This design was run with a modified .lib file in place of the original IHP SG13G2 PDK's. Gate delays, capacitances and power were changed (see the excerpt below), so these are not the results of the original IHP SG13G2. The PDK's .lef, .gds and wire RC files are unchanged.

<file path="config.mk">
export PLATFORM = ihp-sg13g2
export DESIGN_NAME = bcd_pulse_counter_flat
export DESIGN_NICKNAME = d
export VERILOG_FILES = /design/src/rtl/bcd_pkg.sv /design/src/rtl/bcd_pulse_counter_if.sv /design/src/rtl/bcd_pulse_counter_decade.sv /design/src/rtl/bcd_pulse_counter.sv /design/src/flat_wrapper.sv
export SDC_FILE = /design/constraint.sdc
export NUM_CORES = 1
export LEC_CHECK = 0
export ABC_AREA = 1
export ABC_CLOCK_PERIOD_IN_PS = 2400
export BUFFER_PORTS_ARGS = -buffer_cell sg13g2_buf_2
export CORE_MARGIN = 25
export CORE_UTILIZATION = 45
export DETAILED_ROUTE_END_ITERATION = 8
export GPL_TIMING_DRIVEN = 1
export LIB_FILES = /design/modified/sg13g2_stdcell_typ_1p20V_25C.lib
export PLACE_DENSITY = 0.78
export SETUP_SLACK_MARGIN = 0.05
export SLEW_MARGIN = 20
export SYNTH_ARGS = -nofsm -noshare
export SYNTH_HDL_FRONTEND = slang
export SYNTH_SLANG_ARGS = --single-unit
</file>
<file path="constraint.sdc">
create_clock -name clk -period 2.4 [get_ports clk]
set_input_delay 0.48 -clock clk [delete_from_list [all_inputs] [get_ports clk]]
set_output_delay 0.48 -clock clk [all_outputs]
set_load 0.005 [all_outputs]
</file>
<file path="src/rtl/bcd_pkg.sv">
// Shared BCD digit type, digit limits and the load saturation helper used by
// the pulse counter and its per-decade cells.
package bcd_pkg;

  typedef logic [3:0] bcd_digit_t;

  localparam bcd_digit_t BCD_MAX  = 4'd9;
  localparam bcd_digit_t BCD_ZERO = 4'd0;

  // Clamp a raw nibble into the legal BCD range 0..9.
  function automatic bcd_digit_t bcd_sat(input logic [3:0] nibble);
    return (nibble > BCD_MAX) ? BCD_MAX : nibble;
  endfunction

endpackage

</file>
<file path="src/rtl/bcd_pulse_counter_if.sv">
// Command/result bundle between a pulse source and the BCD pulse counter.
// The slave side is the counter; the master side issues the commands.
interface bcd_pulse_counter_if #(
  parameter int DIGITS = 4
);

  logic                  en;
  logic                  inc;
  logic                  dec;
  logic                  clr;
  logic                  load;
  logic [4*DIGITS-1:0]   load_val;
  logic [4*DIGITS-1:0]   bcd;
  logic                  carry;
  logic                  borrow;
  logic                  changed;

  modport slave (
    input  en, inc, dec, clr, load, load_val,
    output bcd, carry, borrow, changed
  );

  modport master (
    output en, inc, dec, clr, load, load_val,
    input  bcd, carry, borrow, changed
  );

endinterface

</file>
<file path="src/rtl/bcd_pulse_counter_decade.sv">
// One BCD decade: a single digit register with clear/load/up/down control and
// combinational carry/borrow outputs that feed the next decade in the chain.
module bcd_decade
  import bcd_pkg::*;
(
  input  logic       clk,
  input  logic       rst_n,
  input  logic       up,
  input  logic       down,
  input  logic       clr,
  input  logic       load,
  input  bcd_digit_t load_digit,
  output bcd_digit_t digit,
  output logic       cout,
  output logic       bout
);

  bcd_digit_t digit_nxt;

  assign cout = up   & (digit == BCD_MAX);
  assign bout = down & (digit == BCD_ZERO);

  always_comb begin
    digit_nxt = digit;
    if (clr)
      digit_nxt = BCD_ZERO;
    else if (load)
      digit_nxt = bcd_sat(load_digit);
    else if (up)
      digit_nxt = (digit == BCD_MAX) ? BCD_ZERO : digit + 4'd1;
    else if (down)
      digit_nxt = (digit == BCD_ZERO) ? BCD_MAX : digit - 4'd1;
  end

  always_ff @(posedge clk or negedge rst_n) begin
    if (!rst_n) digit <= BCD_ZERO;
    else        digit <= digit_nxt;
  end

  a_digit_legal: assert property (@(posedge clk) disable iff (!rst_n) digit <= BCD_MAX);

endmodule

</file>
<file path="src/rtl/bcd_pulse_counter.sv">
// Multi-decade BCD up/down counter driven by single-cycle inc/dec pulses, with
// registered carry/borrow/changed pulses aligned to the updated count.
module bcd_pulse_counter
  import bcd_pkg::*;
#(
  parameter int DIGITS = 4
) (
  input  logic                        clk,
  input  logic                        rst_n,
  bcd_pulse_counter_if.slave          pc
);

  logic                     step_up;
  logic                     step_dn;
  logic [DIGITS:0]          up_c;
  logic [DIGITS:0]          dn_c;
  bcd_digit_t [DIGITS-1:0]  digits;
  bcd_digit_t [DIGITS-1:0]  load_sat;
  logic                     cur_zero;
  logic                     load_diff;
  logic                     changed_nxt;
  logic                     carry_q;
  logic                     borrow_q;
  logic                     changed_q;

  // clr and load take priority, so they suppress the count step at the chain head.
  assign step_up = pc.en & pc.inc & ~pc.dec & ~pc.clr & ~pc.load;
  assign step_dn = pc.en & pc.dec & ~pc.inc & ~pc.clr & ~pc.load;

  assign up_c[0] = step_up;
  assign dn_c[0] = step_dn;

  for (genvar k = 0; k < DIGITS; k++) begin : g_dec
    assign load_sat[k] = bcd_sat(pc.load_val[4*k +: 4]);

    bcd_decade u_dec (
      .clk        (clk),
      .rst_n      (rst_n),
      .up         (up_c[k]),
      .down       (dn_c[k]),
      .clr        (pc.clr),
      .load       (pc.load),
      .load_digit (load_sat[k]),
      .digit      (digits[k]),
      .cout       (up_c[k+1]),
      .bout       (dn_c[k+1])
    );
  end

  assign cur_zero  = (digits == '0);
  assign load_diff = (load_sat != digits);

  // Any real step always moves the value; clr/load only count as a change if they do.
  always_comb begin
    changed_nxt = 1'b0;
    if (pc.clr)
      changed_nxt = ~cur_zero;
    else if (pc.load)
      changed_nxt = load_diff;
    else
      changed_nxt = step_up | step_dn;
  end

  always_ff @(posedge clk or negedge rst_n) begin
    if (!rst_n) begin
      carry_q   <= 1'b0;
      borrow_q  <= 1'b0;
      changed_q <= 1'b0;
    end else begin
      carry_q   <= up_c[DIGITS];
      borrow_q  <= dn_c[DIGITS];
      changed_q <= changed_nxt;
    end
  end

  assign pc.bcd     = digits;
  assign pc.carry   = carry_q;
  assign pc.borrow  = borrow_q;
  assign pc.changed = changed_q;

endmodule

</file>
<file path="src/flat_wrapper.sv">
// flat-port wrapper written by rule: the top's interface ports become plain ports
module bcd_pulse_counter_flat import bcd_pkg::*;
#(
  parameter int DIGITS = 4
)
  (clk, rst_n, pc_en, pc_inc, pc_dec, pc_clr, pc_load, pc_load_val, pc_bcd, pc_carry, pc_borrow, pc_changed);
  bcd_pulse_counter_if #(.DIGITS(DIGITS)) pc_i ();
  input  logic clk;
  input  logic rst_n;
  input wire logic [$bits(pc_i.en)-1:0] pc_en;
  input wire logic [$bits(pc_i.inc)-1:0] pc_inc;
  input wire logic [$bits(pc_i.dec)-1:0] pc_dec;
  input wire logic [$bits(pc_i.clr)-1:0] pc_clr;
  input wire logic [$bits(pc_i.load)-1:0] pc_load;
  input wire logic [$bits(pc_i.load_val)-1:0] pc_load_val;
  output wire logic [$bits(pc_i.bcd)-1:0] pc_bcd;
  output wire logic [$bits(pc_i.carry)-1:0] pc_carry;
  output wire logic [$bits(pc_i.borrow)-1:0] pc_borrow;
  output wire logic [$bits(pc_i.changed)-1:0] pc_changed;
  assign pc_i.en = pc_en;
  assign pc_i.inc = pc_inc;
  assign pc_i.dec = pc_dec;
  assign pc_i.clr = pc_clr;
  assign pc_i.load = pc_load;
  assign pc_i.load_val = pc_load_val;
  assign pc_bcd = pc_i.bcd;
  assign pc_carry = pc_i.carry;
  assign pc_borrow = pc_i.borrow;
  assign pc_changed = pc_i.changed;
  bcd_pulse_counter #(.DIGITS(DIGITS)) u_core (.clk(clk), .rst_n(rst_n), .pc(pc_i));
endmodule
</file>
<file path="ihp-sg13g2_excerpts/config.mk">
# Excerpt of ihp-sg13g2/config.mk
# The design's config.mk overrides what is set with ?=.
export DONT_USE_CELLS += \
sg13g2_lgcp_1 \
sg13g2_sighold \
sg13g2_slgcp_1 \
sg13g2_dfrbp_2
export IO_PLACER_V ?= Metal2
export IO_PLACER_H ?= Metal3
export CORE_MARGIN ?= 17.5
export PLACE_DENSITY ?= 0.65
export MIN_ROUTING_LAYER    ?= Metal2
export MAX_ROUTING_LAYER    ?= Metal5
</file>
<file path="ihp-sg13g2_excerpts/tech.lef">
# Excerpt of ihp-sg13g2/lef/sg13g2_tech.lef
LAYER Metal2
  TYPE ROUTING ;
  DIRECTION VERTICAL ;
  PITCH 0.48 ;
  WIDTH 0.20 ;
END Metal2
LAYER Metal3
  TYPE ROUTING ;
  DIRECTION HORIZONTAL ;
  PITCH 0.42 ;
  WIDTH 0.20 ;
END Metal3
LAYER Metal4
  TYPE ROUTING ;
  DIRECTION VERTICAL ;
  PITCH 0.48 ;
  WIDTH 0.20 ;
END Metal4
LAYER Metal5
  TYPE ROUTING ;
  DIRECTION HORIZONTAL ;
  PITCH 0.42 ;
  WIDTH 0.20 ;
END Metal5
# Excerpt of ihp-sg13g2/lef/sg13g2_stdcell.lef
SITE CoreSite
  CLASS CORE ;
  SIZE 0.48 BY 3.78 ;
END CoreSite
</file>
<file path="ihp-sg13g2_excerpts/setRC.tcl">
# Excerpt of ihp-sg13g2/setRC.tcl
# Resistance in kohm and capacitance in pF, per um of wire. Final timing uses extracted values instead.
set_layer_rc -layer Metal2 -resistance 2.53519E-03 -capacitance 1.69121E-04
set_layer_rc -layer Metal3 -resistance 1.54329E-03 -capacitance 1.82832E-04
set_layer_rc -layer Metal4 -resistance 6.31424E-04 -capacitance 1.66454E-04
set_layer_rc -layer Metal5 -resistance 6.84051E-04 -capacitance 8.57431E-05
set_wire_rc -signal -resistance 2.07259E-03 -capacitance 1.73072E-04
set_wire_rc -clock -resistance 2.48603E-03 -capacitance 1.44812E-04
</file>
<file path="ihp-sg13g2_excerpts/modified/cells.lib">
/* modified .lib: these are not the original PDK's values */
/* An excerpt, not the whole library; the values are the modified ones that the flow read. It holds,
   for a selection of cell families, the type with the most instances after synthesis of run 1. Some
   cells of the worst setup path after layout of run 1 are included. Delay tables are given for some
   arcs of that path, cut to the rows and columns near its slews and loads. Where several tables fit
   an arc's edges, the slowest sets its delay; tables that set no delay on this path are left out.
   Further tables are examples, with their first few index points only. Other cells, attributes and
   tables are omitted. */
/* /design/modified/sg13g2_stdcell_typ_1p20V_25C.lib (modified) */
library (sg13g2_stdcell_typ_1p20V_25C) {
  delay_model : table_lookup;
  capacitive_load_unit (1,pf);
  leakage_power_unit : "1pW";
  time_unit : "1ns";
  voltage_unit : "1V";
  nom_voltage : 1.2;
  power_lut_template (POWER_7x7ds1) {
    variable_1 : input_transition_time;
    variable_2 : total_output_net_capacitance;
  }
  lu_table_template (TIMING_DELAY_7x7ds1) {
    variable_1 : input_net_transition;
    variable_2 : total_output_net_capacitance;
  }
  power_lut_template (passive_POWER_7x1ds1) {
    variable_1 : input_transition_time;
  }
  cell (sg13g2_a21oi_1) {
    area : 9.072;
    cell_leakage_power : 38.9222;
    pin (Y) {
      direction : "output";
      function : "!((A1*A2)+B1)";
      max_capacitance : 0.3;
    }
    pin (A1) {
      direction : "input";
      capacitance : 0.002381;
    }
    pin (A2) {
      direction : "input";
      capacitance : 0.0024091;
    }
    pin (B1) {
      direction : "input";
      capacitance : 0.00227385;
    }
  }
  cell (sg13g2_a22oi_1) {
    area : 10.8486;
    pin (Y) {
      direction : "output";
      function : "!((A1*A2)+(B1*B2))";
      max_capacitance : 0.3;
      timing () {
        related_pin : "B2";
        timing_sense : negative_unate;
        timing_type : combinational;
        when : "(A1 * !A2)";
        cell_rise (TIMING_DELAY_7x7ds1) {
          index_1 ("0.0186, 0.0966, 0.174");
          index_2 ("0.001, 0.0234");
          values ( \
            "0.0537645, 0.199421", \
            "0.0843901, 0.238318", \
            "0.10384, 0.275406" \
          );
        }
      }
    }
    pin (A1) {
      direction : "input";
      capacitance : 0.00245185;
    }
    pin (A2) {
      direction : "input";
      capacitance : 0.0024456;
    }
    pin (B1) {
      direction : "input";
      capacitance : 0.00239992;
    }
    pin (B2) {
      direction : "input";
      capacitance : 0.00238216;
    }
  }
  cell (sg13g2_and3_1) {
    area : 12.7008;
    cell_leakage_power : 55.7316;
    pin (X) {
      direction : "output";
      function : "(A*B*C)";
      max_capacitance : 0.3;
      timing () {
        related_pin : "A";
        timing_sense : positive_unate;
        timing_type : combinational;
        cell_rise (TIMING_DELAY_7x7ds1) {
          index_1 ("0.0186, 0.0966, 0.174");
          index_2 ("0.001, 0.0234");
          values ( \
            "0.0907994, 0.167163", \
            "0.122917, 0.199796", \
            "0.146297, 0.224727" \
          );
        }
      }
    }
    pin (A) {
      direction : "input";
      capacitance : 0.00273858;
    }
    pin (B) {
      direction : "input";
      capacitance : 0.00271556;
    }
    pin (C) {
      direction : "input";
      capacitance : 0.00272428;
    }
  }
  cell (sg13g2_buf_8) {
    area : 23.5872;
    cell_leakage_power : 360.199;
    pin (X) {
      direction : "output";
      function : "A";
      max_capacitance : 2.4;
      timing () {
        related_pin : "A";
        timing_sense : positive_unate;
        timing_type : combinational;
        cell_rise (TIMING_DELAY_7x7ds1) {
          index_1 ("0.0186, 0.0966");
          index_2 ("0.001, 0.1872");
          values ( \
            "0.10336, 0.238115", \
            "0.173305, 0.310236" \
          );
        }
      }
    }
    pin (A) {
      direction : "input";
      capacitance : 0.00848012;
    }
  }
  cell (sg13g2_dfrbpq_1) {
    area : 48.9888;
    cell_leakage_power : 301.204;
    pin (Q) {
      direction : "output";
      function : "IQ";
      max_capacitance : 0.3;
      timing () {
        related_pin : "CLK";
        timing_sense : non_unate;
        timing_type : rising_edge;
        cell_rise (TIMING_DELAY_7x7ds1) {
          index_1 ("0.0186, 0.0966");
          index_2 ("0.001, 0.0234, 0.039");
          values ( \
            "0.159438, 0.225987, 0.270169", \
            "0.197761, 0.264896, 0.309197" \
          );
        }
      }
    }
    pin (CLK) {
      direction : "input";
      capacitance : 0.00216035;
      internal_power () {
        rise_power (passive_POWER_7x1ds1) {
          index_1 ("0.0186, 0.0966, 0.174");
          values ( \
            "0.0129248, 0.0124728, 0.0125037" \
          );
        }
      }
    }
    pin (D) {
      direction : "input";
      capacitance : 0.0011073;
    }
    pin (RESET_B) {
      direction : "input";
      capacitance : 0.00396759;
    }
    ff (IQ,IQN) {
      clear : "RESET_B'";
      clocked_on : "CLK";
      next_state : "D";
    }
  }
  cell (sg13g2_inv_1) {
    area : 5.4432;
    cell_leakage_power : 22.0511;
    pin (Y) {
      direction : "output";
      function : "!(A)";
      max_capacitance : 0.3;
      timing () {
        related_pin : "A";
        timing_sense : negative_unate;
        timing_type : combinational;
        cell_fall (TIMING_DELAY_7x7ds1) {
          index_1 ("0.0186, 0.0966");
          index_2 ("0.001, 0.0234");
          values ( \
            "0.0254513, 0.0923497", \
            "0.0507958, 0.150848" \
          );
        }
      }
      internal_power () {
        related_pin : "A";
        rise_power (POWER_7x7ds1) {
          index_1 ("0.0186, 0.0966, 0.174");
          index_2 ("0.001, 0.0234, 0.039");
          values ( \
            "0.00173094, 0.00222588, 0.00221908", \
            "0.00173043, 0.00195037, 0.00203776", \
            "0.0019396, 0.00188687, 0.00193966" \
          );
        }
      }
    }
    pin (A) {
      direction : "input";
      capacitance : 0.00246601;
    }
  }
  cell (sg13g2_nand2_1) {
    area : 7.2576;
    cell_leakage_power : 45.4975;
    pin (Y) {
      direction : "output";
      function : "!(A*B)";
      max_capacitance : 0.3;
      timing () {
        related_pin : "A";
        timing_sense : negative_unate;
        timing_type : combinational;
        cell_fall (TIMING_DELAY_7x7ds1) {
          index_1 ("0.0186, 0.0966, 0.174, 0.3294, 0.6408");
          index_2 ("0.001, 0.0234");
          values ( \
            "0.0485404, 0.199869", \
            "0.0852192, 0.266614", \
            "0.105894, 0.323929", \
            "0.134168, 0.41402", \
            "0.174263, 0.546957" \
          );
        }
      }
    }
    pin (A) {
      direction : "input";
      capacitance : 0.00331882;
    }
    pin (B) {
      direction : "input";
      capacitance : 0.00342484;
    }
  }
  cell (sg13g2_nor2_1) {
    area : 7.2576;
    cell_leakage_power : 38.1448;
    pin (Y) {
      direction : "output";
      function : "!(A+B)";
      max_capacitance : 0.3;
      timing () {
        related_pin : "B";
        timing_sense : negative_unate;
        timing_type : combinational;
        cell_rise (TIMING_DELAY_7x7ds1) {
          index_1 ("0.0966, 0.174");
          index_2 ("0.001, 0.0234, 0.039");
          values ( \
            "0.0746474, 0.260081, 0.375528", \
            "0.090463, 0.302655, 0.419749" \
          );
        }
      }
      internal_power () {
        related_pin : "B";
        rise_power (POWER_7x7ds1) {
          index_1 ("0.0186, 0.0966");
          index_2 ("0.001, 0.0234");
          values ( \
            "0.00206115, 0.00244667", \
            "0.00198418, 0.00221294" \
          );
        }
      }
    }
    pin (A) {
      direction : "input";
      capacitance : 0.00246295;
    }
    pin (B) {
      direction : "input";
      capacitance : 0.00236444;
    }
  }
  cell (sg13g2_o21ai_1) {
    area : 9.072;
    cell_leakage_power : 81.0496;
    pin (Y) {
      direction : "output";
      function : "!((A1+A2)*B1)";
      max_capacitance : 0.3;
      timing () {
        related_pin : "A1";
        timing_sense : negative_unate;
        timing_type : combinational;
        cell_rise (TIMING_DELAY_7x7ds1) {
          index_1 ("0.0186, 0.0966");
          index_2 ("0.001, 0.0234, 0.039");
          values ( \
            "0.0675099, 0.225863, 0.334294", \
            "0.0963018, 0.258592, 0.367309" \
          );
        }
      }
    }
    pin (A1) {
      direction : "input";
      capacitance : 0.00401214;
    }
    pin (A2) {
      direction : "input";
      capacitance : 0.00397531;
    }
    pin (B1) {
      direction : "input";
      capacitance : 0.00381946;
    }
  }
  cell (sg13g2_xnor2_1) {
    area : 14.5152;
    cell_leakage_power : 89.5928;
    pin (Y) {
      direction : "output";
      function : "!(A^B)";
      max_capacitance : 0.3;
      timing () {
        related_pin : "A";
        timing_sense : non_unate;
        timing_type : combinational;
        cell_rise (TIMING_DELAY_7x7ds1) {
          index_1 ("0.0186, 0.0966");
          index_2 ("0.001, 0.0234, 0.039");
          values ( \
            "0.0805062, 0.275894, 0.408994", \
            "0.121268, 0.323503, 0.457141" \
          );
        }
      }
    }
    pin (A) {
      direction : "input";
      capacitance : 0.00674615;
    }
    pin (B) {
      direction : "input";
      capacitance : 0.00610597;
    }
  }
}
</file>
Results with the modified .lib:
## Cells and area after synthesis of run 1, for the excerpt's cell types

Cells by type:

| library cell | count | total area (um2) |
|---|---|---|
| nor2_1 | 59 | 428.2 |
| inv_1 | 53 | 288.5 |
| a21oi_1 | 30 | 272.2 |
| o21ai_1 | 23 | 208.7 |
| nand2_1 | 21 | 152.4 |
| dfrbpq_1 | 19 | 930.8 |
| a22oi_1 | 13 | 141.0 |
| xnor2_1 | 11 | 159.7 |
| and3_1 | 4 | 50.8 |
| buf_8 | 1 | 23.6 |
| other types (16) | 50 | 538.9 |
| total | 284 | 3194.7 |

## Worst setup path after layout of run 1, arc by arc

Loads are pin plus wire capacitance. Wire resistance can move a delay away from a plain table lookup.

- Path kind: register to register
- Launch clock arrival: 0.3910 ns

Arc by arc:

| library cell | arc | edge in and out | input wire delay (ns) | input slew (ns) | fanout | load capacitance (pF) | arc delay (ns) |
|---|---|---|---|---|---|---|---|
| dfrbpq_1 | CLK->Q | rise->rise | 0.0000 | 0.0856 | 4 | 0.0193 | 0.2469 |
| inv_1 | A->Y | rise->fall | 0.0003 | 0.0878 | 4 | 0.0229 | 0.1417 |
| nor2_1 | B->Y | fall->rise | 0.0002 | 0.1126 | 2 | 0.0092 | 0.1480 |
| nand2_1 | A->Y | rise->fall | 0.0001 | 0.1331 | 3 | 0.0134 | 0.2044 |
| nor3_2 | A->Y | fall->rise | 0.0002 | 0.1663 | 8 | 0.0417 | 0.3809 |
| nand2_1 | A->Y | rise->fall | 0.0007 | 0.3779 | 2 | 0.0058 | 0.2033 |
| a21oi_1 | A1->Y | fall->rise | 0.0000 | 0.1818 | 1 | 0.0037 | 0.1170 |
| nand2_1 | A->Y | rise->fall | 0.0000 | 0.0814 | 1 | 0.0033 | 0.0958 |
| a22oi_1 | B2->Y | fall->rise | 0.0000 | 0.0674 | 1 | 0.0036 | 0.0902 |

- Arrival: 2.0208 ns
- Required time: 2.6400 ns
- Setup slack: 0.6192 ns

Results with the modified .lib:
==> impl_metrics.py, run 1 <==
metrics = {
    "sta": {
        "fin_setup_tns_ns": 0,
        "rsz0062_at_grt": "no",
        "drv_fanout": 0,
        "max_slew_margin": 0.766,
        "finalCritPeriodShare": 0.742,
        "max_freq_ghz": 0.562,
        "fin_crit_ns": 1.78,
        "setup-violations-final": 0,
        "final-hold-violation-count": 0,
        "timing_worst_slew_pin_value_ns": 0.588,
        "timing.hold.ws_ns": 0.371,
        "slew_viol_final": 0,
        "finalClockSkew_ns": 0.0210,
        "postLayoutSetupSlackWorst_ns": 0.619,
    },
    "global_routing": {
        "grt_pass1_vias": 1976,
        "grt.total_usage": 0.0588,
        "grt_max_degree": 9,
        "antenna_found_initial": 0,
        "grt_overflow": 0,
        "grt_pass1_wl_um": 12000,
    },
    "yosys": {
        "synth_cell_types": 26,
        "syn_nets": 307,
        "yosys_warnings": 1,
        "synthTopCellsByArea": "dfrbpq_1 (29%), nor2_1 (13%), inv_1 (9.0%)",
        "synth_top_area_cell": "dfrbpq_1",
        "seq_area_frac_synth": 0.291,
        "ys_ff_latch": 19,
        "mappedNetlistArea_mm2": 0.00320,
        "synth_area_per_cell_um2": 11.3,
        "yosys.area.top_type_share": 0.291,
        "syn-instance-count": 284,
    },
    "finish": {
        "area_delta_synth_final_pct": 14.5,
        "fin_nets": 359,
        "post-route-util": 0.552,
        "n_fill_cell": 412,
        "drive_gt1_frac": 0.170,
        "antenna_cells": 0,
        "design_area_mm2": 0.00366,
    },
    "clock_network": {
        "insertion_delay_ns": 0.39,
        "cts_htree_levels": 2,
        "hold_buffers": 0,
        "clk_path_buf_depth": 2,
        "clk_pin_slew_ns": 0.09,
        "cts_resized": 0,
        "cts_tree": "done",
        "cts_num_sinks": 19,
        "cts_setup_buffers": 0,
        "cts-root-buf": "buf_4",
        "numCtsBuffers": 5,
    },
    "die": {
        "start_util": 0.482,
        "n_tap_cell": 0,
        "die_area_mm2": 0.0180,
        "coreArea_mm2": 0.00663,
        "io_pins": 42,
        "die_h_um": 134,
        "die_w_um": 134,
        "rows": 21,
    },
    "critical_path": {
        "crit_chain": "inv_1 > nor2_1 > nand2_1 > nor3_2 > nand2_1 > a21oi_1 > nand2_1 > a22oi_1",
        "worstSetupStartpointType": "flip-flop",
        "crit_path_end_kind": "flip-flop",
        "critPathArrivalTime_ns": 2.02,
        "cp_slowest_cell": "nor3_2",
        "critPathKind": "flip-flop to flip-flop",
        "cpPeakStageDelay_ns": 0.38,
        "worstPathRequired_ns": 2.64,
        "crit_path_frequent_cell": "nand2_1",
        "critPathMaxFanout": 8,
    },
    "detailed_routing": {
        "metal3_length_um": 3320,
        "via_per_inst": 5.90,
        "drtIter0Drc": 145,
        "wire_per_inst_um": 22.5,
        "drc": 0,
        "totalWireLength_um": 7520,
        "postRouteAntennaNets": 0,
        "vias": 1977,
        "wl_metal4_um": 358,
        "dr.pass1.iters": 4,
        "metal2_length_um": 3850,
    },
    "placement": {
        "portBuffers": 41,
        "globalplace.congestion": 0.525,
        "postPlaceCellArea_mm2": 0.00358,
        "pre_cts_ws_ns": 0.336,
        "hpwl_um": 6240,
    },
    "power_and_ir_drop": {
        "ir_worst_vdd_mv": 3.06,
        "power_density_mw_per_mm2": 261,
        "leakagePower_nw": 130,
    },
    "status": {
        "status": "completed",
    },
    "min_path": {
        "hold_path.class": "primary input to asynchronous set/reset pin",
    },
    "flow_run": {
        "cap_viol_max_count": 0,
    },
}
[metrics by stage]
step	std cells	total power [mW]
after global placement	329	0.793
after detailed placement	329	0.797
final	335	0.957
after global routing	335	1.01
after floorplan	284	0.707
after CTS	335	0.960
[critical path: cells and delay by family (launching register included)]
family / cells / cell delay (ns)
and+or+nand+nor: 5 / 1.03
AOI/OAI and AO/OA: 2 / 0.21
buffers and inverters: 1 / 0.14
DFF: 1 / 0.25
[cell usage after synthesis]
cell type	instances
a221oi_1	3
buf_1	1
nor2b_1	6
o21ai_1	23
nor2_2	2
nor3_1	9
a21oi_1	30
dfrbpq_1	19
nand3_1	6
inv_1	53
nand2b_1	3
buf_8	1
nor2_1	59
a22oi_1	13
inv_2	1
and4_1	3
a21oi_2	2
xnor2_1	11
xor2_1	2
nor4_1	1
nor3_2	3
nand2_2	3
nand4_1	1
and2_1	4
nand2_1	21
and3_1	4
[registers in the layout, summed over array words and instances (netlist names)]
| name | count |
|---|---|
| u_core.g_dec.u_dec.digit | 16 |
| u_core.pc.borrow | 1 |
| u_core.pc.carry | 1 |
| u_core.pc.changed | 1 |
[layout by cell type, fill, tap and decap left out]
cell,Yosys,final
nor2_1,59,59
inv_1,53,53
buf_2,0,41
a21oi_1,30,30
o21ai_1,23,23
nand2_1,21,21
dfrbpq_1,19,19
a22oi_1,13,13
xnor2_1,11,11
nor3_1,9,9
buf_1,1,7
nand3_1,6,6
nor2b_1,6,6
buf_4,0,5
and3_1,4,4
and2_1,4,4
nand2b_1,3,3
a221oi_1,3,3
and4_1,3,3
nor3_2,3,3
nand2_2,3,3
xor2_1,2,2
nor2_2,2,2
a21oi_2,2,2
nand4_1,1,1
nor4_1,1,1
inv_2,1,1
[layout make-up]
class | instances | area (um2) | area share
multi-input cells | 209 | 1940 | 0.530
inverters | 54 | 296 | 0.0808
clock buffers | 6 | 79.8 | 0.0218
flip-flops and latches | 19 | 931 | 0.254
repair buffers | 47 | 415 | 0.114
[layer usage]
layer / vias up / GRT usage / share of wire
Metal5: - / 0 / 0
Metal4: 0 / 0.00180 / 0.048
Metal3: 69 / 0.0944 / 0.44
Metal2: 860 / 0.145 / 0.51
Metal1: 1048 / - / -
[power breakdown]
group	switching, mW	internal, mW	total [mW]
logic	0.129	0.0958	0.225
registers	0.0259	0.537	0.563
clock network	0.0731	0.0959	0.169
[final timing paths]
check	start	cells past startpoint	slack (ns)	to
min	rst_n	1	0.37	u_core.g_dec[3].u_dec.digit[3]
min reg2reg	u_core.g_dec[1].u_dec.digit[0]	2	0.40	u_core.g_dec[1].u_dec.digit[0]
max	u_core.g_dec[0].u_dec.digit[3]	8	0.62	u_core.g_dec[3].u_dec.digit[2]
max in group asynchronous	rst_n	2	1.50	u_core.g_dec[1].u_dec.digit[3]
min in group clk	u_core.g_dec[1].u_dec.digit[0]	2	0.40	u_core.g_dec[1].u_dec.digit[0]
max reg2reg	u_core.g_dec[0].u_dec.digit[3]	8	0.62	u_core.g_dec[3].u_dec.digit[2]
[kinds of logic (layout without fill, tap and decap cells)]
group,count (synthesis),in the layout,synth area share
flip-flops,19,19,0.291
buffers and inverters,56,107,0.102
XOR/XNOR,13,13,0.0591
AO/OA/AOI/OAI,71,71,0.217
AND/OR/NAND/NOR,125,125,0.330
No activity file was read; power rests on OpenSTA's default activity.
==> run 2, diff against run 1 <==
--- a/config.mk
+++ b/config.mk
@@ -5,15 +5,15 @@
 export SDC_FILE = /design/constraint.sdc
 export NUM_CORES = 1
 export LEC_CHECK = 0
-export ABC_AREA = 1
-export ABC_CLOCK_PERIOD_IN_PS = 2400
+export ABC_AREA = 0
+export ABC_CLOCK_PERIOD_IN_PS = 1600
 export BUFFER_PORTS_ARGS = -buffer_cell sg13g2_buf_2
 export CORE_MARGIN = 25
 export CORE_UTILIZATION = 45
 export DETAILED_ROUTE_END_ITERATION = 8
 export GPL_TIMING_DRIVEN = 1
 export LIB_FILES = /design/modified/sg13g2_stdcell_typ_1p20V_25C.lib
-export PLACE_DENSITY = 0.78
+export PLACE_DENSITY = 0.8
 export SETUP_SLACK_MARGIN = 0.05
 export SLEW_MARGIN = 20
 export SYNTH_ARGS = -nofsm -noshare
==> constraint.sdc (replaced) <==
create_clock -name clk -period 1.6 [get_ports clk]
set_input_delay 0.32 -clock clk [delete_from_list [all_inputs] [get_ports clk]]
set_output_delay 0.32 -clock clk [all_outputs]
set_load 0.005 [all_outputs]
Results with the modified .lib:
==> run 2 against run 1 <==
Global-route usage is 0.64 points higher; fmax fell by 4.0%; routed wire length is 29% higher; critical path type unchanged; critical endpoint is now u_core.g_dec[1].u_dec.digit[1]; cell area increased by 32%; first-iteration DRC count increased by 57%; critical path depth unchanged; the flow now finishes with violations (negative setup slack); register-to-register slack got worse by 0.87 ns.
==> impl_metrics.py, run 2 <==
metrics = {
    "critical_path": {
        "crit_chain": "or2_1 > nor4_2 > buf_8 > buf_1 > buf_8 > xnor2_1 > nor2_2 > o21ai_1",
        "cpPeakStageDelay_ns": 0.33,
        "critPathKind": "flip-flop to flip-flop",
        "rrSetupSlack_ns": -0.25,
        "worstSetupStartpointType": "flip-flop",
        "critPathMaxFanout": 7,
        "crit_path_frequent_cell": "buf_8",
        "crit_path_end_kind": "flip-flop",
        "cp-startpoint": "u_core.g_dec[0].u_dec.digit[1]",
        "cp_slowest_cell": "nor4_2",
        "critPathArrivalTime_ns": 2.11,
        "reg2reg_from": "u_core.g_dec[0].u_dec.digit[1]",
        "worstPathRequired_ns": 1.86,
    },
    "die": {
        "rows": 23,
        "die_w_um": 140,
        "die_area_mm2": 0.0195,
        "n_tap_cell": 0,
        "io_pins": 42,
        "start_util": 0.468,
        "coreArea_mm2": 0.00772,
        "die_h_um": 140,
    },
    "clock_network": {
        "cts_num_sinks": 19,
        "cts_tree": "done",
        "numCtsBuffers": 5,
        "cts_htree_levels": 2,
        "hold_buffers": 0,
        "clk_pin_slew_ns": 0.08,
        "cts-root-buf": "buf_4",
        "clk_path_buf_depth": 2,
        "insertion_delay_ns": 0.38,
    },
    "finish": {
        "fin_nets": 435,
        "antenna_cells": 0,
        "final_common_cell": "buf_1",
        "drive_gt1_frac": 0.224,
        "n_fill_cell": 432,
        "regArea_um2": 936,
        "multiInputGateArea_mm2": 0.00245,
        "top_register": "u_core.g_dec.u_dec.digit",
        "area_delta_synth_final_pct": 33.6,
        "largest_reg_flops": 16,
        "layout.cells.most_common_list": "buf_1 (73), buf_2 (55), nor2_1 (28)",
    },
    "status": {
        "violations": "negative setup slack",
        "status": "finished with violations",
    },
    "yosys": {
        "synth_area_per_cell_um2": 12.5,
        "syn_nets": 313,
        "synth_ff_type": "dfrbpq_1",
        "syn-instance-count": 290,
        "synthTopCellsByCount": "nor2_1 (32), o21ai_1 (27), a21oi_1 (20), dfrbpq_1 (19), nor2b_1 (17)",
        "muxShareOfSynthArea": 0.0201,
        "yosys.area_share.simple": 0.337,
        "yosys.area.top_type_share": 0.257,
        "synth_cell_types": 30,
        "ys_ff_latch": 19,
        "seq_area_frac_synth": 0.257,
        "mappedNetlistArea_mm2": 0.00362,
        "synth_xor_area_frac": 0.0803,
        "synth_top_area_cell": "dfrbpq_1",
        "yosys_warnings": 1,
        "synth_comb_area_leader": "simple AND/OR/NAND/NOR gates",
        "synth-compound-area-share": 0.215,
        "yosysMostFrequentCell": "nor2_1",
        "synthTopCellsByArea": "dfrbpq_1 (26%), o21ai_1 (6.8%), nor2_1 (6.4%)",
    },
    "detailed_routing": {
        "postRouteAntennaNets": 0,
        "vias": 2498,
        "drtIter0Drc": 227,
        "dr.pass1.iters": 4,
        "drc": 0,
        "totalWireLength_um": 9680,
        "via_per_inst": 6.08,
        "wire_per_inst_um": 23.5,
    },
    "global_routing": {
        "grt_pass1_vias": 2397,
        "grt_pass1_wl_um": 14900,
        "grt_max_degree": 9,
        "grt.total_usage": 0.0652,
        "grt_overflow": 0,
        "antenna_found_initial": 0,
    },
    "sta": {
        "max_freq_ghz": 0.539,
        "setup-violations-final": 14,
        "timing_worst_slew_pin_value_ns": 0.362,
        "finalCritPeriodShare": 1.16,
        "max_slew_margin": 0.855,
        "fin_setup_tns_ns": -2.32,
        "fin_crit_ns": 1.85,
        "postLayoutSetupSlackWorst_ns": -0.255,
        "slew_viol_final": 0,
        "drv_fanout": 0,
        "final-hold-violation-count": 0,
        "timing.hold.ws_ns": 0.225,
        "rsz0062_at_grt": "yes",
        "finalClockSkew_ns": 0.0130,
    },
    "placement": {
        "globalplace.congestion": 0.512,
        "pre_cts_ws_ns": -0.532,
        "hpwl_um": 7460,
        "portBuffers": 41,
    },
    "power_and_ir_drop": {
        "leakagePower_nw": 134,
        "power_density_mw_per_mm2": 305,
        "ir_worst_vdd_mv": 5.40,
    },
    "min_path": {
        "hold_path.class": "primary input to flip-flop",
        "worstHoldStart": "pc_load_val[1]",
    },
    "flow_run": {
        "cap_viol_max_count": 0,
    },
}
[run 2: cell types whose count changed in the layout (fill, tap and decap cells not counted), moves of 10 or more]
cell     delta
nor2_1     -31
nand2_1    -10
inv_1      -38
nor2b_1    +11
buf_2      +14
buf_8      +11
buf_1      +66
a21oi_1    -12
[run 2: critical path: cells and delay by family (launching register included)]
kind	cells	cell delay, ns
buf+inv	3	0.68
compound gates	1	0.08
simple gates	3	0.60
xor+xnor	1	0.18
flops	1	0.20
[run 2: metal layers]
metal / track usage / wire length, um / vias to the layer above
Metal3: 0.0974 / 3960 / 111
Metal2: 0.170 / 5060 / 1101
Metal4: 0.00234 / 652 / 0
Metal1: - / - / 1286
Metal5: 0 / 0 / -
[run 2: where the power goes]
part / switching, mW / internal (mW)
clock network: 0.0977 / 0.144
logic: 0.209 / 0.211
registers: 0.0235 / 0.788
total: 0.330 / 1.14
[run 2: logic make-up (layout without fill, tap and decap cells)]
group	Yosys count	in the layout
and+or+nand+nor	135	135
xor gates and xnor gates	20	20
muxes	4	4
buffers and inverters	38	159
DFF	19	19
AOI/OAI and AO/OA	74	74
[run 2: what timing repair did]
action                                  4_1_cts  5_1_grt
endpoints found under the setup margin       19       24
setup buffers                                 7       11
pin swaps                                    13       20
resized for setup                            22       27
[run 2: final timing paths]
kind	cells after the start	to
hold / removal	3	u_core.g_dec[0].u_dec.digit[1]
min in group asynchronous	1	u_core.g_dec[2].u_dec.digit[2]
max in group asynchronous	2	u_core.pc.carry
hold reg to reg	2	u_core.pc.carry
setup reg to reg	8	u_core.g_dec[1].u_dec.digit[1]
setup / recovery	8	u_core.g_dec[1].u_dec.digit[1]
[run 2: stage by stage]
step	util	std cells	total power [mW]	instance area, um2
after floorplan	-	290	1.04	3690
after global placement	0.565	389	1.18	4360
after detailed placement	0.565	389	1.19	4360
after CTS	0.597	402	1.45	4610
after global routing	0.626	411	1.54	4830
final	0.626	411	1.47	4830
[run 2: final cells by class]
cell class | count | share of cell area
Inverter | 15 | 0.0169
Multi-Input combinational cell | 233 | 0.508
Timing Repair Buffer | 138 | 0.265
Sequential cell | 19 | 0.194
Clock buffer | 6 | 0.0165
==> run 3, diff against run 2 <==
--- a/config.mk
+++ b/config.mk
@@ -5,15 +5,16 @@
 export SDC_FILE = /design/constraint.sdc
 export NUM_CORES = 1
 export LEC_CHECK = 0
-export ABC_AREA = 0
+export ABC_AREA = 1
 export ABC_CLOCK_PERIOD_IN_PS = 1600
 export BUFFER_PORTS_ARGS = -buffer_cell sg13g2_buf_2
+export CORE_ASPECT_RATIO = 1.1
 export CORE_MARGIN = 25
 export CORE_UTILIZATION = 45
 export DETAILED_ROUTE_END_ITERATION = 8
 export GPL_TIMING_DRIVEN = 1
 export LIB_FILES = /design/modified/sg13g2_stdcell_typ_1p20V_25C.lib
-export PLACE_DENSITY = 0.8
+export PLACE_DENSITY = 0.81
 export SETUP_SLACK_MARGIN = 0.05
 export SLEW_MARGIN = 20
 export SYNTH_ARGS = -nofsm -noshare
Results with the modified .lib:
==> run 3 against run 2 <==
The flow now finishes without violations; cell area fell by 16%; first-iteration DRC count fell by 32%; flip-flop and latch count did not move; register-to-register slack improved by 0.35 ns; global-route usage fell by 0.37 points; fmax rose by 23%; sequential share of layout area rose by 3.7 points; routed wire length fell by 13%; sequential power rose by 4.6%.
==> impl_metrics.py, run 3 (same netlist as run 1, synthesis figures left out) <==
metrics = {
    "status": {
        "status": "completed",
    },
    "finish": {
        "drive_gt1_frac": 0.227,
        "antenna_cells": 0,
        "area_delta_synth_final_pct": 27.3,
        "fin_nets": 399,
        "final_common_cell": "nor2_1",
        "largest_reg_flops": 16,
        "top_register": "u_core.g_dec.u_dec.digit",
        "layout.cells.most_common_list": "nor2_1 (55), inv_1 (50), buf_2 (46)",
    },
    "sta": {
        "timing_worst_slew_pin_value_ns": 0.356,
        "final-hold-violation-count": 0,
        "finalCritPeriodShare": 0.940,
        "rsz0062_at_grt": "yes",
        "drv_fanout": 0,
        "max_freq_ghz": 0.665,
        "finalClockSkew_ns": 0.0141,
        "setup-violations-final": 0,
        "slew_viol_final": 0,
        "timing.hold.ws_ns": 0.229,
        "max_slew_margin": 0.858,
        "postLayoutSetupSlackWorst_ns": 0.0965,
        "fin_crit_ns": 1.50,
    },
    "detailed_routing": {
        "wl_metal4_um": 518,
        "dr.pass1.iters": 4,
        "totalWireLength_um": 8410,
        "wire_per_inst_um": 22.4,
        "drtIter0Drc": 154,
        "metal2_length_um": 4410,
        "drc": 0,
        "via_per_inst": 5.86,
        "metal3_length_um": 3460,
        "postRouteAntennaNets": 0,
        "top_layer": "Metal5",
        "vias": 2196,
    },
    "clock_network": {
        "clk_path_buf_depth": 2,
        "cts_tree": "done",
        "numCtsBuffers": 5,
        "clk_pin_slew_ns": 0.08,
        "cts-root-buf": "buf_4",
        "insertion_delay_ns": 0.39,
        "cts_htree_levels": 2,
        "cts_num_sinks": 19,
        "hold_buffers": 0,
    },
    "critical_path": {
        "reg2reg_from": "u_core.g_dec[1].u_dec.digit[0]",
        "worstSetupStartpointType": "flip-flop",
        "crit_path_end_kind": "flip-flop",
        "worstPathRequired_ns": 1.86,
        "rrSetupSlack_ns": 0.1,
        "r2r_end": "u_core.g_dec[2].u_dec.digit[1]",
        "critPathArrivalTime_ns": 1.77,
        "rr_worst_depth": 8,
        "critPathMaxFanout": 7,
        "critPathKind": "flip-flop to flip-flop",
    },
    "min_path": {
        "hold_path.class": "primary input to asynchronous set/reset pin",
    },
    "die": {
        "start_util": 0.482,
        "coreArea_mm2": 0.00663,
        "io_pins": 42,
        "n_tap_cell": 0,
        "die_area_mm2": 0.0180,
        "die_h_um": 138,
        "rows": 22,
        "die_w_um": 130,
    },
    "placement": {
        "pre_cts_ws_ns": -0.211,
        "hpwl_um": 6700,
        "portBuffers": 41,
        "globalplace.congestion": 0.513,
    },
    "global_routing": {
        "grt_max_degree": 9,
        "grt_pass1_vias": 2090,
        "grt_pass1_wl_um": 12900,
        "grt.total_usage": 0.0615,
        "grt_overflow": 0,
        "antenna_found_initial": 0,
    },
    "flow_run": {
        "cap_viol_max_count": 0,
    },
    "power_and_ir_drop": {
        "ir_worst_vdd_mv": 8.31,
        "power_mw": 1.50,
        "power_density_mw_per_mm2": 370,
        "leakagePower_nw": 113,
    },
}
==> run 3: per-stage QoR <==
step	cells	TNS [ns]	utilization	cell area (um2)
after floorplan	284	0	-	3200
after global placement	365	-0.896	0.583	3860
after CTS	371	0	0.597	3950
final	375	0	0.614	4070
after detailed placement	365	-2.14	0.583	3860
after global routing	375	-0.115	0.614	4070
==> run 3: worst max-delay path by stage <==
stage	from	to	slack (ns)	cells after the start
finish	u_core.g_dec[1].u_dec.digit[0]	u_core.g_dec[2].u_dec.digit[1]	0.1	8
global route	u_core.g_dec[1].u_dec.digit[0]	u_core.g_dec[2].u_dec.digit[1]	-0.05	8
CTS	u_core.g_dec[1].u_dec.digit[0]	u_core.g_dec[2].u_dec.digit[1]	0.06	8
detailed placement	pc_load	u_core.g_dec[2].u_dec.digit[2]	-0.21	8
global placement	pc_en	u_core.g_dec[2].u_dec.digit[2]	-0.11	9
floorplan	pc_load	u_core.g_dec[3].u_dec.digit[2]	0.05	8
==> run 3: cell type report <==
class / instances / area [um2]
clock buffers: 6 / 79.8
multi-input cells: 209 / 2010
fillers: 397 / 2560
flip-flops and latches: 19 / 940
repair buffers: 87 / 731
inverters: 54 / 308
==> run 3: repair_timing <==
item	CTS	global route
pin swaps	2	7
gates cloned	0	0
setup buffers	0	4
endpoints found under the setup margin	6	15
gates resized for setup	4	22
==> run 3: report_power, final <==
group,total [mW],internal [mW],switching (mW)
sequential,0.849,0.810,0.0394
clock,0.255,0.144,0.111
combinational,0.400,0.179,0.221
total,1.50,1.13,0.372
==> run 3: per-layer routing <==
layer,vias to the layer above,track usage
Metal2,984,0.157
Metal3,84,0.0949
Metal5,-,0
Metal1,1126,-
Metal4,2,0.00100
==> run 3: critical path, stage by stage (launching register included) <==
cell	delay, ns
dfrbpq_2	0.23
inv_1	0.07
nor2_2	0.11
nand2_2	0.11
nor3_2	0.30
buf_2	0.32
o21ai_1	0.09
a21oi_2	0.08
o21ai_1	0.06
